### config.mk
export PLATFORM = asap7
export DESIGN_NAME = event_persistence_filter_flat
export DESIGN_NICKNAME = d
export VERILOG_FILES = /design/src/rtl/event_pkg.sv /design/src/rtl/event_persistence_filter_if.sv /design/src/rtl/event_window_cmp.sv /design/src/rtl/event_persistence_filter.sv /design/src/flat_wrapper.sv
export SDC_FILE = /design/constraint.sdc
export NUM_CORES = 1
export LEC_CHECK = 0
export BUFFER_PORTS_ARGS = -buffer_cell BUFx2_ASAP7_75t_R
export CAP_MARGIN = 40
export CORE_ASPECT_RATIO = 1.1
export CORE_MARGIN = 1
export CORE_UTILIZATION = 45
export CORNER = TC
export DETAILED_ROUTE_END_ITERATION = 10
export PLACE_DENSITY = 0.78
export SYNTH_ARGS = -nofsm -noshare
export SYNTH_HDL_FRONTEND = slang
export SYNTH_SLANG_ARGS = --single-unit
### constraint.sdc
# times in ps, capacitances in fF
create_clock -name clk -period 729 [get_ports clk]
set_clock_uncertainty 20 [all_clocks]
set_input_delay 36.45 -clock clk [delete_from_list [all_inputs] [get_ports clk]]
set_output_delay 36.45 -clock clk [all_outputs]
set_load 5 [all_outputs]
### src/rtl/event_pkg.sv
// Shared event-path types: FSM state encoding, default field widths and
// the packed event record used by the deserialiser, this filter and the buffer.
package event_pkg;

   localparam int XW_DEF = 8;
   localparam int YW_DEF = 8;
   localparam int TW_DEF = 16;
   localparam int PW_DEF = 1;

   typedef enum logic [1:0] {
      IDLE  = 2'd0,
      ARMED = 2'd1,
      EMIT  = 2'd2
   } state_t;

   typedef struct packed {
      logic [XW_DEF-1:0] x;
      logic [YW_DEF-1:0] y;
      logic [TW_DEF-1:0] t;
      logic [PW_DEF-1:0] p;
   } event_t;

endpackage

### src/rtl/event_persistence_filter_if.sv
// Valid/ready event stream bundle: input side from the deserialiser,
// output side towards the event buffer. slave = filter, master = its peers.
interface event_persistence_filter_if
   import event_pkg::*;
#(
   parameter int XW = XW_DEF,
   parameter int YW = YW_DEF,
   parameter int TW = TW_DEF,
   parameter int PW = PW_DEF
);
   logic          in_valid;
   logic          in_ready;
   logic [XW-1:0] in_x;
   logic [YW-1:0] in_y;
   logic [TW-1:0] in_t;
   logic [PW-1:0] in_p;

   logic          out_valid;
   logic          out_ready;
   logic [XW-1:0] out_x;
   logic [YW-1:0] out_y;
   logic [TW-1:0] out_t;
   logic [PW-1:0] out_p;

   modport slave (
      input  in_valid, in_x, in_y, in_t, in_p,
      output in_ready,
      output out_valid, out_x, out_y, out_t, out_p,
      input  out_ready
   );

   modport master (
      output in_valid, in_x, in_y, in_t, in_p,
      input  in_ready,
      input  out_valid, out_x, out_y, out_t, out_p,
      output out_ready
   );
endinterface

### src/rtl/event_window_cmp.sv
// Combinational match test of an incoming event against the held candidate:
// wrap-around time distance within the window, and equal polarity.
module event_window_cmp #(
   parameter int TW = 16,
   parameter int PW = 1
) (
   input  logic [TW-1:0] i_cand_t,
   input  logic [TW-1:0] i_in_t,
   input  logic [TW-1:0] i_window,
   input  logic [PW-1:0] i_cand_p,
   input  logic [PW-1:0] i_in_p,
   output logic          o_window_ok,
   output logic          o_pol_match
);
   logic [TW-1:0] w_dt;

   // Modulo 2^TW subtraction so a timestamp rollover still yields a small dt.
   assign w_dt        = i_in_t - i_cand_t;
   assign o_window_ok = (w_dt <= i_window);
   assign o_pol_match = (i_in_p == i_cand_p);
endmodule

### src/rtl/event_persistence_filter.sv
// DVS persistence filter: holds one candidate event and forwards it once
// cfg_count same-polarity events arrive within cfg_window ticks of it.
module event_persistence_filter
   import event_pkg::*;
#(
   parameter int XW  = XW_DEF,
   parameter int YW  = YW_DEF,
   parameter int TW  = TW_DEF,
   parameter int PW  = PW_DEF,
   parameter int CW  = 4,
   parameter int DCW = 16
) (
   input  logic                clk,
   input  logic                rst_n,
   event_persistence_filter_if.slave bus,
   input  logic [CW-1:0]       cfg_count,
   input  logic [TW-1:0]       cfg_window,
   input  logic                cfg_bypass,
   output logic [DCW-1:0]      drop_count
);
   state_t         r_state;
   logic [XW-1:0]  r_cand_x, r_out_x;
   logic [YW-1:0]  r_cand_y, r_out_y;
   logic [TW-1:0]  r_cand_t, r_out_t;
   logic [PW-1:0]  r_cand_p, r_out_p;
   logic [CW-1:0]  r_cnt;
   logic [DCW-1:0] r_drop;
   logic           r_out_valid;

   logic           w_in_ready;
   logic           w_accept;
   logic           w_out_hs;
   logic           w_window_ok;
   logic           w_pol_match;
   logic [CW:0]    w_cnt_inc;
   logic           w_confirm_done;

   event_window_cmp #(
      .TW (TW),
      .PW (PW)
   ) u_cmp (
      .i_cand_t    (r_cand_t),
      .i_in_t      (bus.in_t),
      .i_window    (cfg_window),
      .i_cand_p    (r_cand_p),
      .i_in_p      (bus.in_p),
      .o_window_ok (w_window_ok),
      .o_pol_match (w_pol_match)
   );

   // Ready depends only on state and bypass so upstream never sees a loop through in_valid.
   assign w_in_ready     = (r_state == IDLE) || ((r_state == ARMED) && !cfg_bypass);
   assign w_accept       = bus.in_valid && w_in_ready;
   assign w_out_hs       = r_out_valid && bus.out_ready;
   // One extra bit keeps the increment from wrapping if the threshold is raised mid-run.
   assign w_cnt_inc      = {1'b0, r_cnt} + (CW+1)'(1);
   assign w_confirm_done = (w_cnt_inc >= {1'b0, cfg_count});

   assign bus.in_ready  = w_in_ready;
   assign bus.out_valid = r_out_valid;
   assign bus.out_x     = r_out_x;
   assign bus.out_y     = r_out_y;
   assign bus.out_t     = r_out_t;
   assign bus.out_p     = r_out_p;
   assign drop_count    = r_drop;

   // Filter FSM with candidate, confirm counter, drop counter and registered outputs.
   always_ff @(posedge clk) begin
      if (!rst_n) begin
         r_state     <= IDLE;
         r_cand_x    <= '0;
         r_cand_y    <= '0;
         r_cand_t    <= '0;
         r_cand_p    <= '0;
         r_out_x     <= '0;
         r_out_y     <= '0;
         r_out_t     <= '0;
         r_out_p     <= '0;
         r_out_valid <= 1'b0;
         r_cnt       <= '0;
         r_drop      <= '0;
      end else begin
         case (r_state)
            IDLE: begin
               if (w_accept) begin
                  r_cand_x <= bus.in_x;
                  r_cand_y <= bus.in_y;
                  r_cand_t <= bus.in_t;
                  r_cand_p <= bus.in_p;
                  r_cnt    <= '0;
                  if (cfg_bypass || (cfg_count == '0)) begin
                     r_out_x     <= bus.in_x;
                     r_out_y     <= bus.in_y;
                     r_out_t     <= bus.in_t;
                     r_out_p     <= bus.in_p;
                     r_out_valid <= 1'b1;
                     r_state     <= EMIT;
                  end else begin
                     r_state <= ARMED;
                  end
               end
            end
            ARMED: begin
               if (cfg_bypass) begin
                  r_out_x     <= r_cand_x;
                  r_out_y     <= r_cand_y;
                  r_out_t     <= r_cand_t;
                  r_out_p     <= r_cand_p;
                  r_out_valid <= 1'b1;
                  r_state     <= EMIT;
               end else if (w_accept) begin
                  if (!w_window_ok || !w_pol_match) begin
                     if (r_drop != '1) begin
                        r_drop <= r_drop + DCW'(1);
                     end
                     r_cand_x <= bus.in_x;
                     r_cand_y <= bus.in_y;
                     r_cand_t <= bus.in_t;
                     r_cand_p <= bus.in_p;
                     r_cnt    <= '0;
                  end else begin
                     r_cnt <= w_cnt_inc[CW-1:0];
                     if (w_confirm_done) begin
                        r_out_x     <= r_cand_x;
                        r_out_y     <= r_cand_y;
                        r_out_t     <= r_cand_t;
                        r_out_p     <= r_cand_p;
                        r_out_valid <= 1'b1;
                        r_state     <= EMIT;
                     end
                  end
               end
            end
            EMIT: begin
               if (w_out_hs) begin
                  r_out_valid <= 1'b0;
                  r_cnt       <= '0;
                  r_state     <= IDLE;
               end
            end
            default: begin
               r_out_valid <= 1'b0;
               r_state     <= IDLE;
            end
         endcase
      end
   end
endmodule
### src/flat_wrapper.sv
// flat-port wrapper written by rule: the top's interface ports become plain ports
module event_persistence_filter_flat import event_pkg::*;
#(
   parameter int XW  = XW_DEF,
   parameter int YW  = YW_DEF,
   parameter int TW  = TW_DEF,
   parameter int PW  = PW_DEF,
   parameter int CW  = 4,
   parameter int DCW = 16
)
  (clk, rst_n, cfg_count, cfg_window, cfg_bypass, drop_count, bus_in_valid, bus_in_x, bus_in_y, bus_in_t, bus_in_p, bus_in_ready, bus_out_valid, bus_out_x, bus_out_y, bus_out_t, bus_out_p, bus_out_ready);
  event_persistence_filter_if #(.XW(XW), .YW(YW), .TW(TW), .PW(PW)) bus_i ();
  input  logic clk;
  input  logic rst_n;
  input  logic [CW-1:0] cfg_count;
  input  logic [TW-1:0] cfg_window;
  input  logic cfg_bypass;
  output logic [DCW-1:0] drop_count;
  input wire logic [$bits(bus_i.in_valid)-1:0] bus_in_valid;
  input wire logic [$bits(bus_i.in_x)-1:0] bus_in_x;
  input wire logic [$bits(bus_i.in_y)-1:0] bus_in_y;
  input wire logic [$bits(bus_i.in_t)-1:0] bus_in_t;
  input wire logic [$bits(bus_i.in_p)-1:0] bus_in_p;
  output wire logic [$bits(bus_i.in_ready)-1:0] bus_in_ready;
  output wire logic [$bits(bus_i.out_valid)-1:0] bus_out_valid;
  output wire logic [$bits(bus_i.out_x)-1:0] bus_out_x;
  output wire logic [$bits(bus_i.out_y)-1:0] bus_out_y;
  output wire logic [$bits(bus_i.out_t)-1:0] bus_out_t;
  output wire logic [$bits(bus_i.out_p)-1:0] bus_out_p;
  input wire logic [$bits(bus_i.out_ready)-1:0] bus_out_ready;
  assign bus_i.in_valid = bus_in_valid;
  assign bus_i.in_x = bus_in_x;
  assign bus_i.in_y = bus_in_y;
  assign bus_i.in_t = bus_in_t;
  assign bus_i.in_p = bus_in_p;
  assign bus_in_ready = bus_i.in_ready;
  assign bus_out_valid = bus_i.out_valid;
  assign bus_out_x = bus_i.out_x;
  assign bus_out_y = bus_i.out_y;
  assign bus_out_t = bus_i.out_t;
  assign bus_out_p = bus_i.out_p;
  assign bus_i.out_ready = bus_out_ready;
  event_persistence_filter #(.XW(XW), .YW(YW), .TW(TW), .PW(PW), .CW(CW), .DCW(DCW)) u_core (.clk(clk), .rst_n(rst_n), .bus(bus_i), .cfg_count(cfg_count), .cfg_window(cfg_window), .cfg_bypass(cfg_bypass), .drop_count(drop_count));
endmodule
==> results of run 1 <==
==> worst max-delay path: stages, from the launching register on <==
cell	delay, ps
DFFHQNx1_ASAP7_75t_R	75
NOR2x1_ASAP7_75t_R	22
FAx1_ASAP7_75t_R	35
MAJx2_ASAP7_75t_R	33
MAJx2_ASAP7_75t_R	32
AO21x1_ASAP7_75t_R	32
XNOR2x2_ASAP7_75t_R	42
AO22x1_ASAP7_75t_R	30
OR5x1_ASAP7_75t_R	49
OA211x2_ASAP7_75t_R	38
OA31x2_ASAP7_75t_R	26
AO31x2_ASAP7_75t_R	28
AO21x2_ASAP7_75t_R	53
NAND2x2_ASAP7_75t_R	77
AO21x2_ASAP7_75t_R	36
==> sequential cells by signal, indices dropped and copies added, names as in the netlist <==
name                  cells
u_core.bus.out_t         16
u_core.drop_count        16
u_core.r_cand_t          16
u_core.bus.out_x          8
u_core.bus.out_y          8
u_core.r_cand_x           8
u_core.r_cand_y           8
u_core.r_cnt              4
u_core.r_state            2
u_core.bus.out_p          1
u_core.bus.out_valid      1
u_core.r_cand_p           1
==> cell families (layout without fill, tap and decap cells) <==
family                     count (synthesis)  count (layout)
and+or+nand+nor                          257             257
adders and majority gates                 10              10
DFF                                       89              89
buffers and inverters                    122             250
xor gates and xnor gates                  35              35
AOI/OAI and AO/OA                        226             226
==> synth_stat cells <==
cell	count	area, um2
DFFHQNx1_ASAP7_75t_R	89	26.0
INVx1_ASAP7_75t_R	70	3.06
OA211x2_ASAP7_75t_R	61	7.12
AO21x1_ASAP7_75t_R	57	4.99
AND2x2_ASAP7_75t_R	56	4.90
NOR2x1_ASAP7_75t_R	51	4.46
NAND2x1_ASAP7_75t_R	46	4.02
AND4x1_ASAP7_75t_R	38	3.88
BUFx2_ASAP7_75t_R	34	2.48
AO21x2_ASAP7_75t_R	31	3.16
OA21x2_ASAP7_75t_R	21	2.14
XOR2x2_ASAP7_75t_R	18	2.89
OAI21x1_ASAP7_75t_R	17	1.98
OR3x1_ASAP7_75t_R	16	1.40
XNOR2x2_ASAP7_75t_R	15	2.41
AND3x1_ASAP7_75t_R	13	1.14
OR2x2_ASAP7_75t_R	12	1.05
AO221x1_ASAP7_75t_R	10	1.46
BUFx6f_ASAP7_75t_R	10	1.46
AOI21x1_ASAP7_75t_R	9	1.05
MAJx2_ASAP7_75t_R	9	1.18
OR4x1_ASAP7_75t_R	8	0.816
BUFx3_ASAP7_75t_R	7	0.612
NAND3x1_ASAP7_75t_R	4	0.642
NOR3x1_ASAP7_75t_R	4	0.642
OR5x1_ASAP7_75t_R	4	0.467
AO211x2_ASAP7_75t_R	3	0.700
AO31x2_ASAP7_75t_R	3	0.700
AOI211x1_ASAP7_75t_R	3	0.525
AO22x1_ASAP7_75t_R	2	0.262
OA22x2_ASAP7_75t_R	2	0.292
OAI22x1_ASAP7_75t_R	2	0.292
OR3x2_ASAP7_75t_R	2	0.204
XNOR2x1_ASAP7_75t_R	2	0.350
AND5x1_ASAP7_75t_R	1	0.117
AND5x2_ASAP7_75t_R	1	0.292
AO32x1_ASAP7_75t_R	1	0.117
AOI221x1_ASAP7_75t_R	1	0.204
AOI22x1_ASAP7_75t_R	1	0.146
BUFx12f_ASAP7_75t_R	1	0.262
FAx1_ASAP7_75t_R	1	0.204
NAND2x2_ASAP7_75t_R	1	0.146
OA222x2_ASAP7_75t_R	1	0.175
OA31x2_ASAP7_75t_R	1	0.219
==> worst max path at each step <==
stage	cells past startpoint	end
floorplan	16	u_core.bus.out_t[15]
global placement	14	u_core.bus.out_y[2]
detailed placement	14	u_core.bus.out_y[2]
CTS	14	u_core.bus.out_y[1]
global route	14	u_core.bus.out_y[2]
finish	14	u_core.bus.out_y[1]
==> report_power, final <==
group	internal (mW)	switching, mW	total [mW]
registers	0.187	0.0216	0.209
logic	0.143	0.170	0.313
clock network	0.0343	0.0469	0.0812
==> per-layer routing <==
metal	up-vias	share of wire, %	wire, um
M1	2830	-	-
M2	3645	40	714
M3	320	48	862
M4	77	8.0	143
M5	0	3.5	62
M6	0	0	0
M7	-	0	0
==> cell type report <==
cell class              instances  area share [%]
clock buffers                  13            1.35
clock inverters                 2           0.142
inverters                      70            2.98
multi-input cells             528            55.2
flip-flops and latches         89            25.2
well taps                     108            3.06
repair buffers                165            12.0
==> results.txt, run 1 <==
- Compared with the post-synthesis result, the final layout area differs by 13.5%.
- In this run the worst path has a maximum fanout of 34.
- Iter 0 DRT Violations: 203
* Detailed-route vias per instance: about 7
- The number of nets handed over by synthesis was 798.
- Static Leakage: 88.5 nW
- Global routing consumed, on the M2 layer, 18.7% of the routing resources.
- H-tree depth: 3
- Setup-violating endpoint count in the final report: 0
- The number of antenna diodes in the final layout is 0.
- After detailed routing, the average wire length per cell comes to 1.83 um.
- After synthesis the netlist holds a flip-flop and latch count of a little under 90.
* Detailed Place HPWL: between 1000 and 1500 um
- The endpoint identified for the worst register-to-register timing path is u_core.bus.out_y[1].
- Worst setup slack before clock tree synthesis: approximately 77 ps
- Die Y: approximately 17 um
- Worst path required time: approximately 760 ps
- Number of cells on the worst reg-to-reg path: 14
* Combinational family with the most area after synthesis: compound AO/OA/AOI/OAI gates
- TritonCTS built the clock tree.
- Number of global-route vias before repair: approximately 6400
- The number of hold violations in the final report is 0.
- The run finished with clean final reports.
- The routed design has 1780 um of wire.
* Start point of the critical path: u_core.r_cand_t[0]
* Unrepaired setup endpoints after global routing: false
- Global routing consumed, on the M3 layer, about 17% of the routing resources.
- M4 GRT Util: 2.51%
- Input/output buffers: 108
* Die footprint: 262 um2
- Of the total synthesized cell area, the portion taken by XOR and XNOR cells is between 6 and 7%.
- Unique cell type count in the Yosys netlist: 44
- The detail route stage leaves a number of antenna-violating nets equal to 0.
* Worst skew pair latency: 64 ps
* Cell total after placement: 910
- Adder and majority cell fraction of the synthesized area: 1.53%
* Post-layout instance count excluding filler cells: 975
* Worst min path class: input port to register
- The number of max-slew violations in the final report came to 0.
- Clock-pin slew of the registers on the worst-case setup and hold paths: 26 ps
- For the pin with the worst max-slew slack, the measured transition is 210 ps.
- Sequential area share after synthesis: 28.7%
* Signal arrival time at the worst endpoint: 693 ps
- The congestion estimate from routability-driven global placement came to approximately 0.58.
- Entering global routing, the biggest net connects 80 pins.
- Based on the critical path, the design can be clocked at up to 1510 MHz.
* Floorplan Core Area: 196 um2
- The multi-input combinational cells in the finished layout cover a total of 56.7 um2.
- Overall die width: ~16 um
* Wire length of the first global-routing pass: 2910 um
- In this run the core area contains 54 standard-cell rows.
- End of the worst hold path: u_core.r_state[1]
* Max clock buf depth: 2
- Synth warn: 1
- Net count of the finished layout: between 900 and 1000
- Number of max-capacitance violations reported: 0
* Period utilisation layout: 90.7%
- Netlist Area Pre-Place: roughly 91 um2
* Layer with the highest usage after global routing: M2
* Simple-gate area share of the yosys netlist: 26.7%
- Final standard cell utilization of the core: 52.4%
- STA classifies the critical path endpoint as a register.
- The tree is rooted in a BUFx4_ASAP7_75t_R.
* Worst relative slew slack: 34.3%
- The critical path is of the register to register type.
- Cell Area, Placed: 97.6 um2
- Clock period minus final worst setup slack: 661 ps
* Maximum VDD drop: 1.52 mV
- Setup slack on the worst flop-to-flop path: 68 ps
- Layout cell share with drive strength beyond 1: 48.1%
* Synthesized instance count: 739
* Worst Setup Slack, final: 68.0 ps
- The worst hold path begins at bus_out_ready.
* Final worst hold slack: 3.07 ps
* Post-CTS Hold Buffers: 48
- Clock buffers created by TritonCTS: 9
- Router iterations before antenna repair: 4
* Leftover overflow at the end of global routing: 0
- For this design the ratio of total power to cell area is 5870 nW/um2.
* Initial cell density of the core: 46.2%
* I/O pin total: 109
- Compound-cell area share of the yosys netlist: between 20% and 30%
- The average instance in the mapped netlist occupies 0.123 um2.
* # DRC: 0
- Sequential cell area: 26.0 um2
* Launching point of the worst reg2reg path: u_core.r_cand_t[0]
- Power comes to just over 0.6 mW.
* Leading cell types in the layout, fill and taps excluded: BUFx2_ASAP7_75t_R, DFFHQNx1_ASAP7_75t_R, INVx1_ASAP7_75t_R
- Clock tree synthesis found a total of 89 sinks.
- Final cell area excluding filler cells: 103 um2
* Worst hold path stage count: 5
- Fill cells: ~1000
- GRT Overall Usage: 8.26%
* Most frequent standard cell in the layout excluding fill and tap cells: BUFx2_ASAP7_75t_R
- Gates resized during post-CTS repair numbered 0.
- Post-CTS timing repair inserted 0 buffers for setup.
- Summing over every cut layer, the via total after detailed routing is 6872.
* Type of element launching the critical path: register
- Setup Total Neg Slack: 0 ps
(Power assumes the default switching activity.)
==> run 2, diff against run 1 <==
Settings changed: ABC_AREA set to 1, PLACE_DENSITY 0.78 to 0.77.
==> run 2 against run 1 <==
Against the previous run: first-iteration DRC count decreased by 54%; global-route usage decreased by 0.32 points; total power increased by 77%; final area increased by 25%; die area increased by 23%; hold slack improved by 2.1 ps; critical endpoint is now u_core.r_cand_x[0]; non-clock buffer count increased by 22; highest routed layer unchanged.
==> results.txt, run 2 <==
- # DRC: 0
- Most instantiated cells after synthesis: OAI21x1_ASAP7_75t_R, INVx1_ASAP7_75t_R, AOI21x1_ASAP7_75t_R
- Launching point of the worst reg2reg path: u_core.r_cand_t[1]
- Setup repair after global routing left no endpoint under its margin.
- Summed over all cells, the static leakage comes to 103 nW.
- Worst min path class: input port to register
- The worst setup path is of the register to register kind.
* Overall power of the completed layout: 1.07 mW
- Ranked by total cell area, the synthesized netlist is headed by DFFHQNx1_ASAP7_75t_R, OAI21x1_ASAP7_75t_R, AOI21x1_ASAP7_75t_R, NAND3x1_ASAP7_75t_R, NAND2x1_ASAP7_75t_R.
- GRT Overall Usage: 7.94%
- After global routing the overflow that remains totals 0.
- The worst hold path was traced through 5 stages.
- In the final timing run, aggregate negative setup slack is 0 ps.
* Type of destination of the critical path: register
- Synthesis produced a netlist with a net count of 997.
* Most frequent standard cell in the layout excluding fill and tap cells: BUFx2_ASAP7_75t_R
- Before CTS, the worst setup slack after placement is between 100 and 150 ps.
* Leading cell types in the layout, fill and taps excluded: BUFx2_ASAP7_75t_R, OAI21x1_ASAP7_75t_R, INVx1_ASAP7_75t_R
* Iter 0 DRT Violations: 93
* Pin slew with the least headroom to its limit: 245 ps
* Number of synthesized register bits: 89
- For flop-to-flop paths, the worst setup slack is 96 ps.
* Die Y: 18.8 um
- Largest fanout on the critical path: 55
* Detailed-route vias per instance: 6.46
- Initial cell density of the core: 45.9%
* Detailed Place HPWL: 1620 um
* Clock buffers created by TritonCTS: 9
- The clock passes through at most 2 buffers.
- Worst relative slew slack: 23.4%
- Net count of the finished layout: between 1000 and 1500
- After layout, the worst path uses 86.9% of the clock period.
* Cell count along the critical path: 20
* Buffering stage count on the worst path with inverters included: 4
- Number of global-route vias before repair: 7352
* Most common cell in the netlist: OAI21x1_ASAP7_75t_R
- CTS built an H-tree with a depth of 3.
- The flow ran to the end, and the final reports show no timing, DRC or antenna violations.
- The number of hold violations in the final report is 0.
- Relative to the synthesized area, the layout overhead comes to 11.8%.
- Final number of max-transition violations: 0
- Hold timing on the final database bottoms out at a slack of ~5.2 ps.
- CTS tree: built
* Clock period minus final worst setup slack: 633 ps
* Antenna-violating nets left: 0
* Input/output buffers: 108
* Cell type of the slowest stage on the worst timing path: DFFHQNx1_ASAP7_75t_R
* End of the worst hold path: u_core.r_cand_x[1]
- The count of cells in the finished layout, fillers not included, comes to 1202.
- After clock tree synthesis, the clock-pin slew on the worst setup and hold paths is 30 ps.
- CTS saw 89 sinks.
* Setup Buffers After CTS: 0
- STA puts the critical path data required time at 762 ps.
- After filler insertion, the fill cell instance count of the layout stands at 1322.
- Resized Gates After CTS: 0
- The signal on the critical path passes through INVx1 -> FAx1 -> NAND2x1 -> AOI21x1 -> AOI21x1 -> INVx1 -> NAND2x1 -> AOI21x1 -> NOR2x1 -> NOR3x1 -> AOI21x1 -> INVx1 -> NAND3x1 -> NAND2x1 -> AOI21x1 -> NAND2x2 -> NAND2x2 -> BUFx6f -> OAI21x1 -> NOR2x2.
- Pin count of the biggest net entering global routing: 56
* Worst Setup Slack, final: about 96 ps
- Setup-violating endpoint count in the final report: 0
* Fraction of registers with async set or reset after synthesis: 0%
* Die footprint: 323 um2
- Sequential area share after synthesis: 22.6%
- Vias after detailed routing: 7769
- Reg-to-reg critical path endpoint: u_core.r_cand_x[0]
- Floorplan Core Area: 250 um2
- For this design the ratio of total power to cell area is 8350 nW/um2.
- Number of max-capacitance violations reported: 0
- Derived from the worst setup path, the maximum achievable clock frequency is 1580 MHz.
* Layout cell share with drive strength beyond 1: 36.5%
* Synth top area share: 22.6%
- Critical Path Most Common Cell: AOI21x1_ASAP7_75t_R
- Root cell of the clock tree: BUFx4_ASAP7_75t_R
- N_diodes: 0
- Synthesized instance count: about 940
* Predominant post-synthesis flop cell: DFFHQNx1_ASAP7_75t_R
- RePlAce Congestion: between 0.5 and 0.6
* Netlist Area Pre-Place: 115 um2
- Total wire length: 2070 um
* Library cell with the largest summed area after synthesis: DFFHQNx1_ASAP7_75t_R
- After synthesis, the netlist uses 36 different library cells.
- Router iterations before antenna repair: 3
- Wire length of the first global-routing pass: 3410 um
* Sequential cell area: 26.0 um2
- Counting cells, the worst reg-to-reg path comes to 20.
* Maximum VDD drop: 3.28 mV
* Type of element launching the critical path: register
* Number of cell rows: slightly above 60
* I/O pin total: 109
* Worst skew pair latency: 68 ps
- For this run, the number of Yosys warnings is 1.
- The multi-input combinational cells in the finished layout cover a total of between 70 and 80 um2.
* Cell total after placement: 1117
- Delay contributed by the slowest stage of the critical path: 73 ps
- Family of cells with the greatest summed delay on the critical path: simple AND/OR/NAND/NOR gates
- Wire per inst: between 1.5 and 2 um
- The die is between 15 and 20 um wide.
* Launch point of the worst hold path: bus_in_x[1]
* Signal arrival time at the worst endpoint: 666 ps
- Post-synthesis average cell area: 0.122 um2
run 2: cell count changes in the layout (fill, tap and decap cells not counted), sizes merged, moves of 55 or more:
| cell | change |
|---|---|
| AO21 | -69 |
| AOI21 | +89 |
| INV | +58 |
| NAND2 | +59 |
| NAND3 | +55 |
| OA211 | -60 |
| OAI21 | +100 |
run 2: cells by family after synthesis:
| kind of cell | synth area share (%) |
|---|---|
| AND/OR/NAND/NOR | 30.6 |
| flip-flops | 22.6 |
| adder cells (fa/ha/maj) | 0.406 |
| AO/OA/AOI/OAI | 27.4 |
| XOR/XNOR | 8.01 |
| buffers and inverters | 11.0 |
run 2: how the worst max path moves through the flow:
stage	from	endpoint	slack, ps
floorplan	u_core.r_cand_t[1]	u_core.r_cand_t[15]	187
finish	u_core.r_cand_t[1]	u_core.r_cand_x[0]	96
global placement	u_core.r_cand_t[1]	u_core.r_cand_y[7]	112
detailed placement	u_core.r_cand_t[1]	u_core.r_cand_x[0]	106
CTS	u_core.r_cand_t[1]	u_core.r_cand_x[0]	103
global route	u_core.r_cand_t[1]	u_core.r_cand_x[0]	73
run 2: routing by layer:
metal | global-route usage [%] | vias up | wire [um]
M7 | 0 | - | 0
M1 | - | 3252 | -
M3 | 16.1 | 292 | 1020
M6 | 0 | 0 | 0
M4 | 2.35 | 64 | 152
M2 | 18.3 | 4161 | 832
M5 | 1.82 | 0 | 61
run 2: per-stage QoR:
stage          util [%]  cell area, um2
2_1_floorplan         -             115
3_3_place_gp       48.1             120
3_5_place_dp       48.4             121
4_1_cts            51.3             128
5_1_grt            51.4             128
6_report           51.4             128
run 2: what timing repair did:
action,CTS,global route
endpoints found under the hold margin,47,1
hold buffers,68,1
endpoints found under the setup margin,0,0
run 2: area by class of cell:
class | count | area share (%)
multi-input cells | 661 | 59.4
flip-flops and latches | 89 | 20.2
repair buffers | 187 | 11.2
inverters | 127 | 4.57
well taps | 122 | 2.77
clock buffers | 12 | 1.31
clock inverters | 4 | 0.511
run 2: worst reg2reg max path: stages (launching register included):
cell,delay (ps)
DFFHQNx1_ASAP7_75t_R,73
INVx1_ASAP7_75t_R,30
FAx1_ASAP7_75t_R,45
NAND2x1_ASAP7_75t_R,29
AOI21x1_ASAP7_75t_R,20
AOI21x1_ASAP7_75t_R,34
INVx1_ASAP7_75t_R,25
NAND2x1_ASAP7_75t_R,22
AOI21x1_ASAP7_75t_R,13
NOR2x1_ASAP7_75t_R,19
NOR3x1_ASAP7_75t_R,20
AOI21x1_ASAP7_75t_R,19
INVx1_ASAP7_75t_R,13
NAND3x1_ASAP7_75t_R,19
NAND2x1_ASAP7_75t_R,13
AOI21x1_ASAP7_75t_R,32
NAND2x2_ASAP7_75t_R,24
NAND2x2_ASAP7_75t_R,36
BUFx6f_ASAP7_75t_R,57
OAI21x1_ASAP7_75t_R,41
NOR2x2_ASAP7_75t_R,14
run 2: power by group:
group	leakage (nW)	total, mW	switching [mW]	internal, mW
logic	79.8	0.716	0.441	0.276
registers	19.9	0.250	0.0339	0.216
clock network	2.81	0.105	0.0567	0.0480
==> run 3, diff against run 2 <==
Settings changed: BUFFER_PORTS_ARGS -buffer_cell BUFx2_ASAP7_75t_R to -buffer_cell BUFx3_ASAP7_75t_R.
==> run 3 against run 2 <==
Against the previous run: non-clock buffer count grew 2; sequential power is essentially flat; hold slack better by 1.4 ps; maximum frequency hardly changed; setup slack is essentially flat; final cell count stayed put; via count rose by 1.9%; combinational power grew 2%; global-route usage grew 0.20 points; largest cell class unchanged.
==> results.txt, run 3 (synthesis gave the netlist of run 2 again) <==
- Number of max-capacitance violations reported: 0
* Worst min path class: input port to register
- H-tree depth: 3
- Overall die width: 17.2 um
- In the routed design, unresolved DRC markers number 0.
- The detailed router finished its first iteration with 84 violations.
- Launching point of the worst reg2reg path: u_core.r_cand_t[1]
* Floorplan Core Area: approximately 250 um2
- Max clock buf depth: 2
- Counting instances, the worst hold path has a depth of 5.
* Cell type of the slowest stage on the worst timing path: DFFHQNx1_ASAP7_75t_R
* Number of failing hold endpoints at the final stage: 0
- In this run the static leakage power is 106 nW.
- The pre-antenna-repair detailed-routing pass consisted of 4 iterations.
- Clock-pin slew was measured on the worst setup and hold paths at roughly 28 ps.
- The final layout contains about 1100 nets.
- The library cells used most frequently in the layout, excluding fill and tap cells, are OAI21x1_ASAP7_75t_R, BUFx3_ASAP7_75t_R, INVx1_ASAP7_75t_R.
- Status: finished, final reports clean
- The area growth from synthesis to layout is 12.4%.
- After detailed routing, the average wire length per cell comes to 1.77 um.
- Row generation in the floorplan step produced 61 rows.
- Before CTS, the worst setup slack after placement is approximately 110 ps.
- Setup violations remaining at the end of the flow were counted as 0.
- Power comes to 1.06 mW.
* Die Y: between 15 and 20 um
- Sink count of the clock tree: 89
* Worst Setup Slack, final: between 90 and 100 ps
- Once detail routing completed, the nets flagged for antenna violations numbered 0.
* Final standard cell utilization of the core: approximately 52%
* N_diodes: 0
* Pin count of the biggest net entering global routing: 53
* Setup Total Neg Slack: 0 ps
- Unrepaired setup endpoints after global routing: false
- Detailed-route vias per instance: 6.59
- Pin slew with the least headroom to its limit: 223 ps
- For this block, the routed nets add up to 2120 um of wire.
- Initial cell density of the core: 45.9%
- Buffers placed on the I/O ports in this run total 108.
- Type of the worst setup path: register to register
- Critical Path Most Common Cell: AOI21x1_ASAP7_75t_R
- Most frequent standard cell in the layout excluding fill and tap cells: OAI21x1_ASAP7_75t_R
- Global routing consumed, over all layers together, 8.14% of the routing resources.
- Counting the buffers created by CTS gives 9.
- Largest fanout on the critical path: 52
- The number of max-slew violations in the final report came to 0.
* Delay contributed by the slowest stage of the critical path: 73 ps
* Resized Gates After CTS: 0
- Number of cells on the worst reg-to-reg path: 20
- Pin placement for this block handled roughly 110 I/O pins.
- The congestion estimate from routability-driven global placement came to 0.563.
- The post-route netlist has about 36% of its cells at a drive strength greater than 1.
* Worst skew pair latency: 66 ps
- Leftover overflow at the end of global routing: 0
- Once detailed placement completed, the half-perimeter wirelength came to 1640 um.
* Period utilisation layout: between 80% and 90%
- Maximum VDD drop: roughly 3.2 mV
- STA puts the critical path data required time at about 760 ps.
* Peak Freq: 1580 MHz
- Vias after detailed routing: slightly below 8000
- The via count of the first global-routing pass is about 7600.
* Die footprint: 323 um2
- The critical path goes through INVx1 -> FAx1 -> NAND2x1 -> AOI21x1 -> AOI21x1 -> INVx1 -> NAND2x1 -> AOI21x1 -> NOR2x1 -> NOR3x1 -> AOI21x1 -> INVx1 -> NAND3x1 -> NAND2x1 -> AOI21x1 -> NAND2x2 -> NAND2x2 -> BUFx10 -> OAI21x1 -> NOR2x2.
- Type of destination of the critical path: register
- Launch point of the worst hold path: bus_in_y[0]
- The most critical setup path has its startpoint at u_core.r_cand_t[1].
* Worst relative slew slack: 30.4%
- For the finished layout, the period the worst path requires is 633 ps.
- The first global-routing pass estimated about 3500 um of wire.
- CTS tree: built
* Signal arrival time at the worst endpoint: 666 ps
* Root cell of the clock tree: BUFx4_ASAP7_75t_R
- For this design the ratio of total power to cell area is 8240 nW/um2.
- Fill cells in the final layout number about 1300.
- Type of element launching the critical path: register
[run 3: cell types whose count changed in the layout (fill, tap and decap cells not counted), sizes merged]
cell     change
CKINVDC      -1
BUF          +1
[run 3: repair_timing]
item | CTS | global route
setup buffers | 0 | 0
hold buffers | 69 | 2
hold endpoints to repair | 50 | 2
[run 3: cell type report]
type / instances / area, um2 / area share (%)
Clock buffer: 11 / 1.24 / 0.961
Clock inverter: 3 / 0.306 / 0.237
Inverter: 127 / 5.85 / 4.53
Multi-Input combinational cell: 661 / 76.2 / 59.1
Sequential cell: 89 / 26.0 / 20.1
Tap cell: 122 / 3.56 / 2.76
Timing Repair Buffer: 189 / 15.9 / 12.3
[run 3: metrics by stage]
step	hold slack (ps)	std cells	cell area, um2
global route	2.60	1202	129
global placement	33.5	1116	122
finish	6.66	1202	129
CTS	1.70	1200	129
detailed placement	34.8	1117	122
floorplan	23.0	938	115
[run 3: power breakdown]
part | total, mW | switching [mW] | internal, mW
logic | 0.729 | 0.443 | 0.286
registers | 0.250 | 0.0343 | 0.216
clock network | 0.0842 | 0.0510 | 0.0332
[run 3: worst paths after layout]
kind	end	slack, ps
setup / recovery	u_core.r_cand_x[1]	96
hold / removal	u_core.r_cand_y[0]	7
setup reg to reg	u_core.r_cand_x[1]	96
hold reg to reg	u_core.drop_count[15]	34
[run 3: worst max-delay path, delay by kind of cell, from the launching register on]
family	cells	cell delay [ps]
buffers and inverters	4	115
DFF	1	73
AOI/OAI and AO/OA	6	144
adders and majority gates	1	46
and+or+nand+nor	9	198
[run 3: metal layers]
metal  wire length, um  share of wire [%]  track usage [%]
M7                   0                  0                0
M6                   0                  0                0
M5                  58                2.7             1.65
M4                 153                7.2             2.42
M3                1080                 51             17.2
M2                 833                 39             18.1
